--- src/rtl/mmio_bus_bridge.sv ---
// Load/store bridge from the core memory stage to N memory-mapped targets with base/mask
// decode, valid/ready request handshake, target wait states and registered error responses.
module mmio_bus_bridge #(
    parameter int unsigned                N_TGT    = 2,
    parameter int unsigned                ADDR_W   = 32,
    parameter logic [N_TGT*ADDR_W-1:0]    TGT_BASE = {32'h0003_2000, 32'h0000_0000},
    parameter logic [N_TGT*ADDR_W-1:0]    TGT_MASK = {32'hFFFF_F000, 32'hFFFF_C000},
    parameter int unsigned                TIMEOUT  = 15
) (
    input  logic                  clk,
    input  logic                  rst_n,
    input  logic                  req_valid,
    output logic                  req_ready,
    input  logic                  req_we,
    input  logic [1:0]            req_size,
    input  logic                  req_unsigned,
    input  logic [ADDR_W-1:0]     req_addr,
    input  logic [31:0]           req_wdata,
    output logic                  rsp_valid,
    output logic [31:0]           rsp_rdata,
    output logic [1:0]            rsp_err,
    output logic [N_TGT-1:0]      tgt_sel,
    output logic                  tgt_we,
    output logic [3:0]            tgt_be,
    output logic [ADDR_W-1:0]     tgt_addr,
    output logic [31:0]           tgt_wdata,
    input  logic [N_TGT*32-1:0]   tgt_rdata,
    input  logic [N_TGT-1:0]      tgt_ready
);

    localparam int unsigned CNT_W = $clog2(TIMEOUT + 1);

    typedef enum logic [1:0] {StIdle, StAccess, StResp} state_t;

    state_t             state_q, state_d;
    logic               rst_meta, rst_sync_n;
    logic [CNT_W-1:0]   cnt_q;
    logic               lat_we, lat_unsigned;
    logic [1:0]         lat_size, lat_off;
    logic               misaligned, hit_any, sel_ready, timed_out;
    logic [N_TGT-1:0]   hit_oh;
    logic [3:0]         be;
    logic [31:0]        wdata, sel_rdata, byte_sh, half_sh, load_data;

    // Reset asserts asynchronously but is released in step with clk.
    always_ff @(posedge clk or negedge rst_n) begin
        if (!rst_n) begin
            rst_meta   <= 1'b0;
            rst_sync_n <= 1'b0;
        end else begin
            rst_meta   <= 1'b1;
            rst_sync_n <= rst_meta;
        end
    end

    // Request decode: alignment, lowest-index window match, lane steering.
    always_comb begin
        unique case (req_size)
            2'd0:    misaligned = 1'b0;
            2'd1:    misaligned = req_addr[0];
            2'd2:    misaligned = |req_addr[1:0];
            default: misaligned = 1'b1;
        endcase
        hit_oh  = '0;
        hit_any = 1'b0;
        for (int i = 0; i < N_TGT; i++) begin
            if (!hit_any && ((req_addr & TGT_MASK[i*ADDR_W +: ADDR_W]) ==
                             TGT_BASE[i*ADDR_W +: ADDR_W])) begin
                hit_oh[i] = 1'b1;
                hit_any   = 1'b1;
            end
        end
        unique case (req_size)
            2'd0: begin
                be    = 4'b0001 << req_addr[1:0];
                wdata = {4{req_wdata[7:0]}};
            end
            2'd1: begin
                be    = req_addr[1] ? 4'b1100 : 4'b0011;
                wdata = {2{req_wdata[15:0]}};
            end
            default: begin
                be    = 4'b1111;
                wdata = req_wdata;
            end
        endcase
    end

    // Selected target's completion and load alignment.
    always_comb begin
        sel_ready = |(tgt_ready & tgt_sel);
        sel_rdata = '0;
        for (int i = 0; i < N_TGT; i++) begin
            if (tgt_sel[i]) sel_rdata = sel_rdata | tgt_rdata[i*32 +: 32];
        end
        timed_out = (cnt_q == CNT_W'(TIMEOUT));
        byte_sh   = sel_rdata >> {lat_off, 3'b000};
        half_sh   = sel_rdata >> {lat_off[1], 4'b0000};
        unique case (lat_size)
            2'd0:    load_data = lat_unsigned ? {24'h0, byte_sh[7:0]}
                                              : {{24{byte_sh[7]}}, byte_sh[7:0]};
            2'd1:    load_data = lat_unsigned ? {16'h0, half_sh[15:0]}
                                              : {{16{half_sh[15]}}, half_sh[15:0]};
            default: load_data = sel_rdata;
        endcase
    end

    always_ff @(posedge clk or negedge rst_sync_n) begin
        if (!rst_sync_n) state_q <= StIdle;
        else             state_q <= state_d;
    end

    always_comb begin
        state_d = state_q;
        unique case (state_q)
            StIdle: begin
                if (req_valid) state_d = (misaligned || !hit_any) ? StResp : StAccess;
            end
            StAccess: begin
                if (sel_ready || timed_out) state_d = StResp;
            end
            StResp:  state_d = StIdle;
            default: state_d = StIdle;
        endcase
    end

    always_comb begin
        req_ready = (state_q == StIdle);
        rsp_valid = (state_q == StResp);
    end

    always_ff @(posedge clk or negedge rst_sync_n) begin
        if (!rst_sync_n) begin
            cnt_q        <= '0;
            lat_we       <= 1'b0;
            lat_unsigned <= 1'b0;
            lat_size     <= 2'd0;
            lat_off      <= 2'd0;
            rsp_rdata    <= '0;
            rsp_err      <= 2'd0;
            tgt_sel      <= '0;
            tgt_we       <= 1'b0;
            tgt_be       <= 4'b0;
            tgt_addr     <= '0;
            tgt_wdata    <= '0;
        end else begin
            unique case (state_q)
                StIdle: begin
                    if (req_valid) begin
                        cnt_q        <= '0;
                        lat_we       <= req_we;
                        lat_unsigned <= req_unsigned;
                        lat_size     <= req_size;
                        lat_off      <= req_addr[1:0];
                        rsp_rdata    <= '0;
                        if (misaligned) begin
                            rsp_err <= 2'd1;
                        end else if (!hit_any) begin
                            rsp_err <= 2'd2;
                        end else begin
                            tgt_sel   <= hit_oh;
                            tgt_we    <= req_we;
                            tgt_be    <= be;
                            tgt_addr  <= {req_addr[ADDR_W-1:2], 2'b00};
                            tgt_wdata <= wdata;
                        end
                    end
                end
                StAccess: begin
                    if (sel_ready || timed_out) begin
                        rsp_err   <= sel_ready ? 2'd0 : 2'd3;
                        rsp_rdata <= (sel_ready && !lat_we) ? load_data : 32'h0;
                        tgt_sel   <= '0;
                        tgt_we    <= 1'b0;
                        tgt_be    <= 4'b0;
                    end else begin
                        cnt_q <= cnt_q + CNT_W'(1);
                    end
                end
                StResp: begin
                    rsp_rdata <= '0;
                    rsp_err   <= 2'd0;
                end
                default: ;
            endcase
        end
    end

endmodule

--- config.mk ---
export PLATFORM = asap7
export DESIGN_NAME = mmio_bus_bridge
export DESIGN_NICKNAME = d
export VERILOG_FILES = /design/src/rtl/mmio_bus_bridge.sv
export SDC_FILE = /design/constraint.sdc
export NUM_CORES = 1
export LEC_CHECK = 0
export ABC_AREA = 0
export BUFFER_PORTS_ARGS = -buffer_cell BUFx2_ASAP7_75t_R
export CAP_MARGIN = 20
export CORE_MARGIN = 1
export CORE_UTILIZATION = 30
export CORNER = TC
export DETAILED_ROUTE_END_ITERATION = 6
export GPL_ROUTABILITY_DRIVEN = 0
export PLACE_DENSITY = 0.63
export SLEW_MARGIN = 15
export SYNTH_ARGS = -nofsm -noshare
export SYNTH_HDL_FRONTEND = slang
export SYNTH_SLANG_ARGS = --single-unit
export TNS_END_PERCENT = 5
--- constraint.sdc ---
# times in ps, capacitances in fF
create_clock -name clk -period 910 [get_ports clk]
set_clock_uncertainty 15 [all_clocks]
set_input_delay 45.5 -clock clk [delete_from_list [all_inputs] [get_ports clk]]
set_output_delay 45.5 -clock clk [all_outputs]
set_load 0.5 [all_outputs]
After elaboration in Yosys (flattened, before gate mapping)
Cells that the tools add are included.
Word-level totals
  register bits after elaboration: 117
  output and inout bits: 107
Operators by class
  reductions and logical operators: 22
  bitwise operators: 3
  mux-type cells: 44
  equality and inequality tests: 13
  add/sub/neg operators: 1
  shift operators: 3
Operators by type and width (count)
  $mux W32: 7
  $pmux W32 S2: 2
  $pmux W32 S3: 1
  $logic_not A32 Y1: 1
  $or A32 B32 Y32: 1
  $shr A32 B5 Y16: 1
  $shr A32 B5 Y8: 1
  $mux W4: 7
  $mux W2: 12
  $pmux W4 S2: 3
  $eq A20 B6 Y1 const B: 1
  $ne A2 B2 Y1 const B: 4
  $pmux W2 S2: 2
  $reduce_and A4 Y1: 2
  $mux W1: 7
  $eq A2 B1 Y1 const B: 3
  $logic_not A2 Y1: 3
  $pmux W2 S3: 1
  $reduce_and A3 Y1: 2
  $reduce_and A5 Y1: 1
  $add A4 B1 Y4 const B: 1
  $eq A2 B2 Y1 const B: 2
  $eq A4 B4 Y1 const B: 1
  $reduce_and A2 Y1: 2
  13 further kinds: 18

Longest topological paths before layout
Gate-level depths: netlist of the first run.
  depth after elaboration: 10
  depth in mapped cells: 8
  depth with buffers taken out: 5

Worst setup path after synthesis of the first run
OpenSTA, ideal clock, no wires.
  path kind: register -> register
  start: register lat_off[1]
  end: register rsp_rdata[20]
  required time: 886.3 ps
  stages on the path, launching flop included: 8
  arrival: 260.6 ps
  slack: 625.7 ps
  cells stage by stage: DFFASRHQNx1 -> BUFx4f -> AO221x1 -> AO33x2 -> BUFx6f -> BUFx12f -> OR3x1 -> AO32x1
On the way
  cells in the longest elaborated chain, start to end: 6
  elaborated cells between the ends (all ways): 8
Ends and longest elaborated chain
  start: declaration: RTL line 39  | logic [1:0] lat_size, lat_off;
  start signal: assignment: RTL line 154  | lat_off <= req_addr[1:0];
  $shr A32 B5 Y16 or $shr A32 B5 Y8 (tied branches): RTL line 98, 97
  $mux W32 (on tied branches): RTL line 102, 100
  $pmux W32 S2 (*): RTL line 99  | unique case (lat_size)
  $mux W32 (*): RTL line 172  | rsp_rdata <= (sel_ready && !lat_we) ? load_data : 32'h0;
  $mux W32 (*): RTL line 170  | if (sel_ready || timed_out) begin
  $pmux W32 S3 (*): RTL line 147  | unique case (state_q)
  end signal: assignment: RTL line 172
  end: declaration: RTL line 20  | output logic [31:0] rsp_rdata,
Mark *: on every way between the ends. The rest lies on a longest branch, timed or not. The select of a mux whose other input is x is not followed.
A chain may end at the register's enable or synchronous reset.

Worst setup path after layout of the first run
  start: register state_q[1]
  end: register tgt_wdata[27]
On the way
  cells in the longest elaborated chain, start to end: 2
Ends and longest elaborated chain
  start: declaration: RTL line 35  | state_t state_q, state_d;
  start signal: assignment: RTL line 109  | if (!rst_sync_n) state_q <= StIdle;
  start signal: assignment: RTL line 110  | else state_q <= state_d;
  $logic_not A2 Y1: RTL line 147
  $reduce_and A4 Y1 (no line)
  end signal: assignment: RTL line 165  | tgt_wdata <= wdata;
  end: declaration: RTL line 26  | output logic [31:0] tgt_wdata,
No other way between the ends.

==> results of run 1 <==
## where the power goes
group | switching [W] | internal (W)
Sequential | 0.00000263 | 0.0000877
Clock | 0.0000660 | 0.000103
Combinational | 0.0000320 | 0.0000310
Total | 0.000101 | 0.000221
## registers in the layout, summed over array words and instances, names as in the netlist, 2 cells and up
register / cells
lat_off: 2
state_q: 2
tgt_be: 4
rsp_err: 2
tgt_sel: 2
cnt_q: 4
lat_size: 2
tgt_wdata: 32
tgt_addr: 30
rsp_rdata: 32
## cell families (layout without fill, tap and decap cells)
family / count (synthesis) / count (layout) / share of synthesized area [%]
other: 2 / 120 / 0.0898
buffers and inverters: 176 / 469 / 10.1
DFF: 117 / 117 / 45.5
and+or+nand+nor: 169 / 169 / 15.4
xor gates and xnor gates: 1 / 1 / 0.165
AOI/OAI and AO/OA: 258 / 258 / 28.8
## worst min-delay path, stage by stage
cell,delay [ps]
BUFx2,15
BUFx2,23
AND3x1,17
AO21x1,17
## final cells by class
cell class | count | area [um2]
clock buffer | 24 | 4.48
clock inverter | 6 | 0.496
fill | 1638 | 190
inverter | 122 | 5.44
multi-input combinational | 428 | 43.1
sequential | 117 | 44.4
tap | 132 | 3.85
tie | 120 | 5.25
timing repair buffer | 317 | 23.7
## per-layer routing
layer / GRT usage (%) / vias to the layer above
M2: 20.0 / 4678
M4: 4.02 / 109
M3: 16.3 / 732
M7: 0 / -
M1: - / 3194
M6: 0 / 0
M5: 2.13 / 0
## cells in the final DEF (no fill, tap or decap), types with 21 or more instances in the layout
master	synthesis	layout
AO21x1	103	103
BUFx2	44	313
AO32x1	33	33
AND3x1	37	37
INVx1	117	116
AND2x2	69	69
DFFASRHQNx1	117	117
AO221x1	21	21
OA21x2	59	59
OR3x1	34	34
AO22x1	27	27
TIEHIx1	1	118
## timing repair
action,CTS,global route
hold buffers,63,7
setup endpoints to repair,0,0
endpoints found under the hold margin,50,7
## stage by stage
step | total power [W] | setup WS, ps | hold slack, ps
floorplan | 0.000135 | 531 | 9.34
global placement | 0.000149 | 457 | 23.1
detailed placement | 0.000149 | 454 | 23.2
CTS | 0.000322 | 474 | 0.256
global route | 0.000332 | 455 | 0.111
finish | 0.000322 | 475 | 5.62
## worst max-delay path by stage
| stage | startpoint | end | slack [ps] | depth (start not counted) |
|---|---|---|---|---|
| 4_1_cts | state_q[1] | tgt_wdata[30] | 474 | 5 |
| 6_report | state_q[1] | tgt_wdata[27] | 475 | 5 |
| 3_3_place_gp | req_size[1] | tgt_wdata[21] | 457 | 7 |
| 5_1_grt | state_q[1] | tgt_wdata[27] | 455 | 5 |
| 3_5_place_dp | req_size[1] | tgt_wdata[18] | 454 | 7 |
| 2_1_floorplan | rst_sync_n | cnt_q[0] | 531 | 1 |
==> summary.md, run 1 <==
| Metric | Value |
|---|---|
| Most used DFF post-synth | DFFASRHQNx1 |
| Pre-antenna DRT Iters | 4 |
| Design area | 131 um2 |
| Top layer in use | M5 |
| I/O Buffers | 241 |
| Post-DR wirelength/cell | 2.31 um |
| Ranking of synthesized cells by area | DFFASRHQNx1 46%, AO21x1 9.3%, AND2x2 6.2% |
| Worst endpoint required time | 958 ps |
| Syn-to-layout area delta | 34.2% |
| Hold path depth | 4 |
| Diodes inserted | 0 |
| Reg clk slew, reported paths | 14 ps |
| Routed wire length | 2920 um |
| Total number of vias | 8713 |
| Ratio of cells with drive above 1 in the final layout | 43.7% |
| Vias per inst | 6.88 |
| Global-route wire length before repair | 4360 um |
| Vias in the first global route | 7895 |
| Dpl cell area | 120 um2 |
| Asr flop ratio synth | 100% |
| Final min period | 435 ps |
| Setup violations, final | 0 |
| RSZ-0062 raised after global routing | false |
| Die Ht | 20.0 um |
| Slew Limit Headroom | 24.1% |
| Status | finished, final reports clean |
| Hold Startpoint | req_wdata[4] |
| Setup TNS | 0 ps |
| Critical path buffers and inverters | 2 |
| Max Buffers Root-to-Sink | 2 |
| Synth Register Bits | 117 |
| Number of max-slew violations in the final report | 0 |
| Share of the clock period used by the worst path | 47.9% |
| Synth area leader | DFFASRHQNx1 |
| Final hold violation count | 0 |
| Top delay family on crit path | buffers and inverters |
| Final Non-Filler Cells | 1266 |
| Top fanout value on the critical path | 56 |
| Worst Tran Pin Value | 243 ps |
| Clock latency on the worst-skew pair | 83 ps |
| Clk sinks | 117 |
| DP Cell Count | 1164 |
| Sink of the worst hold path | tgt_wdata[4] |
| Rows | 66 |
| Layout Utilization | 40.8% |
| Die area | 401 um2 |
| Ports | 244 |
| 1st-iter DRT viols | 253 |
| Clk root buf | BUFx4 |
| TritonCTS clock tree | done |
| Htree depth | 4 |
| Synth top area share | 45.5% |
| Crit path capture type | register |
| Startpoint Class | register |
| M2 Routed Length | 1080 um |
| Post-synthesis sequential area ratio | 45.5% |
| Postcts setup bufs | 0 |
| Worst reg-to-reg path cell count | 5 |
| Antenna Nets Post-Route | 0 |
| Drt drc | 0 |
| CP cell instances | AND3x1 -> BUFx3 -> NAND2x1 -> BUFx3 -> OA21x2 |
| Initial Utilization | 30.4% |
| Dpl hpwl | 2110 um |
| Critical Path AT | 483 ps |
| Power per standard cell area | 2460 nW/um2 |
| RR Startpoint | state_q[1] |
| Slowest cell delay on critical path | 90 ps |
| Grt ovf | 0 |
| Die width | 20.0 um |
| Distinct cells, synth | 32 |
| CORE AREA | 320 um2 |
| CTS Buf Count | 17 |
| Critical path type | reg -> reg |
| Max_cap viols | 0 |
| Critical Path Slowest Stage Cell | DFFASRHQNx1 |
| Post-CTS sizing | 0 |
| Peak supply drop | 1.01 mV |
| Post-synth top cells | 117 x DFFASRHQNx1, 117 x INVx1, 103 x AO21x1 |
| Synthesized area | 97.4 um2 |
| M3 WL | 1330 um |
| R2R setup slack | 475 ps |
| Largest net degree at the start of global routing | 75 |
| Max frequency | 2300 MHz |
| Worst hold-check path type | in -> reg |
| Yosys Warn Count | 1 |
| Post-synthesis area per instance | 0.135 um2 |
| Most used cell, CP | BUFx3 |
| Pleak | 106 nW |
| Reg2reg end | tgt_wdata[27] |
| Total GRT Usage | 8.64% |
| Cells after synthesis | 723 |
| NumNets Final | 1260 |
| M4 wire length | 422 um |
Note: power is estimated with default switching activity, not from simulation.
==> inputs of run 2 (changes only) <==
--- a/config.mk
+++ b/config.mk
@@ -13,7 +13,7 @@
 export CORNER = TC
 export DETAILED_ROUTE_END_ITERATION = 6
 export GPL_ROUTABILITY_DRIVEN = 0
-export PLACE_DENSITY = 0.63
+export PLACE_DENSITY = 0.65
 export SLEW_MARGIN = 15
 export SYNTH_ARGS = -nofsm -noshare
 export SYNTH_HDL_FRONTEND = slang
==> constraint.sdc (replaced) <==
# times in ps, capacitances in fF
create_clock -name clk -period 390 [get_ports clk]
set_clock_uncertainty 15 [all_clocks]
set_input_delay 19.5 -clock clk [delete_from_list [all_inputs] [get_ports clk]]
set_output_delay 19.5 -clock clk [all_outputs]
set_load 0.5 [all_outputs]
==> summary.md, run 2 (same netlist as run 1, synthesis figures left out) <==
| Metric | Value |
|---|---|
| Pre-antenna DRT Iters | 5 |
| Die Ht | 20.0 um |
| Clk sinks | 117 |
| Die area | 401 um2 |
| Power per standard cell area | 5340 nW/um2 |
| I/O Buffers | 241 |
| Pleak | 122 nW |
| Share of the clock period used by the worst path | 87.2% |
| Critical path type | reg -> reg |
| Grt ovf | 0 |
| Setup TNS | 0 ps |
| Hold path depth | 5 |
| CTS Buf Count | 17 |
| Sink of the worst hold path | rsp_rdata[8] |
| DP Cell Count | 1176 |
| Top delay family on crit path | compound AO/OA/AOI/OAI gates |
| Rows | 66 |
| Reg2reg end | rsp_rdata[15] |
| Worst Tran Pin Value | 143 ps |
| Commonest non-fill, non-tap cells in the layout | 487 x BUFx2, 118 x TIEHIx1, 117 x DFFASRHQNx1 |
| Fill cell count | 1661 |
| Peak supply drop | 2.66 mV |
| Post-CTS sizing | 0 |
| Worst reg-to-reg path cell count | 6 |
| Final min period | 340 ps |
| TritonCTS clock tree | done |
| Ratio of cells with drive above 1 in the final layout | 51.6% |
| Dpl cell area | 121 um2 |
| Die width | 20.0 um |
| 1st-iter DRT viols | 305 |
| Clk root buf | BUFx4 |
| NumNets Final | 1445 |
| Hold Startpoint | tgt_rdata[8] |
| Ports | 244 |
| Dpl hpwl | 2190 um |
| Slowest cell delay on critical path | 74 ps |
| Clock latency on the worst-skew pair | 83 ps |
| Post-DR wirelength/cell | 2.17 um |
| Worst hold-check path type | in -> reg |
| Most common library cell in the layout ignoring fill and taps | BUFx2 |
| CP cell instances | INVx2 -> AO221x1 -> AND3x1 -> AO211x2 -> AO32x1 -> BUFx2 |
| Routed wire length | 3150 um |
| Max frequency | 2940 MHz |
| Vias per inst | 6.62 |
| Status | finished, final reports clean |
| Largest net degree at the start of global routing | 80 |
| Worst endpoint required time | 438 ps |
| Critical Path AT | 388 ps |
| Max_cap viols | 0 |
| Antenna Nets Post-Route | 0 |
| Reg clk slew, reported paths | 15 ps |
| Drt drc | 0 |
| Diodes inserted | 0 |
| Syn-to-layout area delta | 47.7% |
| Htree depth | 4 |
| Number of max-slew violations in the final report | 0 |
| Design area | 144 um2 |
| Critical path buffers and inverters | 2 |
| RR Startpoint | tgt_sel[0] |
| Crit path capture type | register |
| Crit path from | tgt_sel[0] |
| Global-route wire length before repair | 4790 um |
| WP depth | 6 |
| Final hold violation count | 0 |
| CORE AREA | 320 um2 |
| Final Non-Filler Cells | 1453 |
| Total number of vias | 9619 |
| Total Power | 0.000769 W |
| Top fanout value on the critical path | 17 |
| Total GRT Usage | 9.41% |
| RSZ-0062 raised after global routing | false |
| Vias in the first global route | 8906 |
| Max Buffers Root-to-Sink | 2 |
| Setup violations, final | 0 |
| Startpoint Class | register |
| Top flop regs | rsp_rdata (32), tgt_wdata (32), tgt_addr (30) |
| Critical Path Slowest Stage Cell | AND3x1 |
| Slew Limit Headroom | 55.2% |
| Initial Utilization | 30.4% |
| R2R setup slack | 50 ps |
run 2: timing repair:
action,in CTS,in global routing
endpoints found under the setup margin,0,0
hold endpoints to repair,98,4
hold buffers,242,3
setup buffers,0,0
run 2: routing by layer:
metal	global-route usage [%]	up-vias	wire [um]
M1	-	3566	-
M2	21.3	5094	1090
M3	18.0	858	1470
M4	4.87	101	512
M5	2.05	0	85
M6	0	0	0
M7	0	-	0
run 2: worst max-delay path by stage:
stage	end
2_1_floorplan	cnt_q[0]
3_3_place_gp	rsp_rdata[11]
3_5_place_dp	rsp_rdata[15]
4_1_cts	rsp_rdata[15]
5_1_grt	rsp_rdata[15]
6_report	rsp_rdata[15]
run 2: worst register-to-register path, stage delays in order (launching register included):
cell and delay (ps):
DFFASRHQNx1 66, INVx2 29, AO221x1 42, AND3x1 74
AO211x2 49, AO32x1 25, BUFx2 20
run 2: power breakdown:
group	total [W]	internal (W)	leakage [nW]	switching [W]
logic	0.000177	0.0000916	98.7	0.0000854
registers	0.000208	0.000205	16.7	0.00000367
clock network	0.000384	0.000223	6.95	0.000161
total	0.000769	0.000519	122	0.000250
run 2: final cells by class:
class	count	area, um2	area share [%]
clock buffers	21	4.02	2.80
clock inverters	11	0.889	0.618
inverters	122	5.44	3.78
multi-input cells	428	43.1	30.0
flip-flops and latches	117	44.4	30.8
well taps	132	3.85	2.68
tie cells	120	5.25	3.65
repair buffers	502	36.9	25.7
run 2: per-stage QoR:
stage / hold slack (ps) / util, % / worst slack, ps
finish: 3.94 / 44.9 / 50.1
global placement: -3.11 / 37.8 / 76.4
floorplan: -16.7 / - / 10.5
detailed placement: -2.90 / 37.8 / 72.2
global route: 0.0894 / 44.9 / 41.1
CTS: -3.10 / 44.8 / 55.5
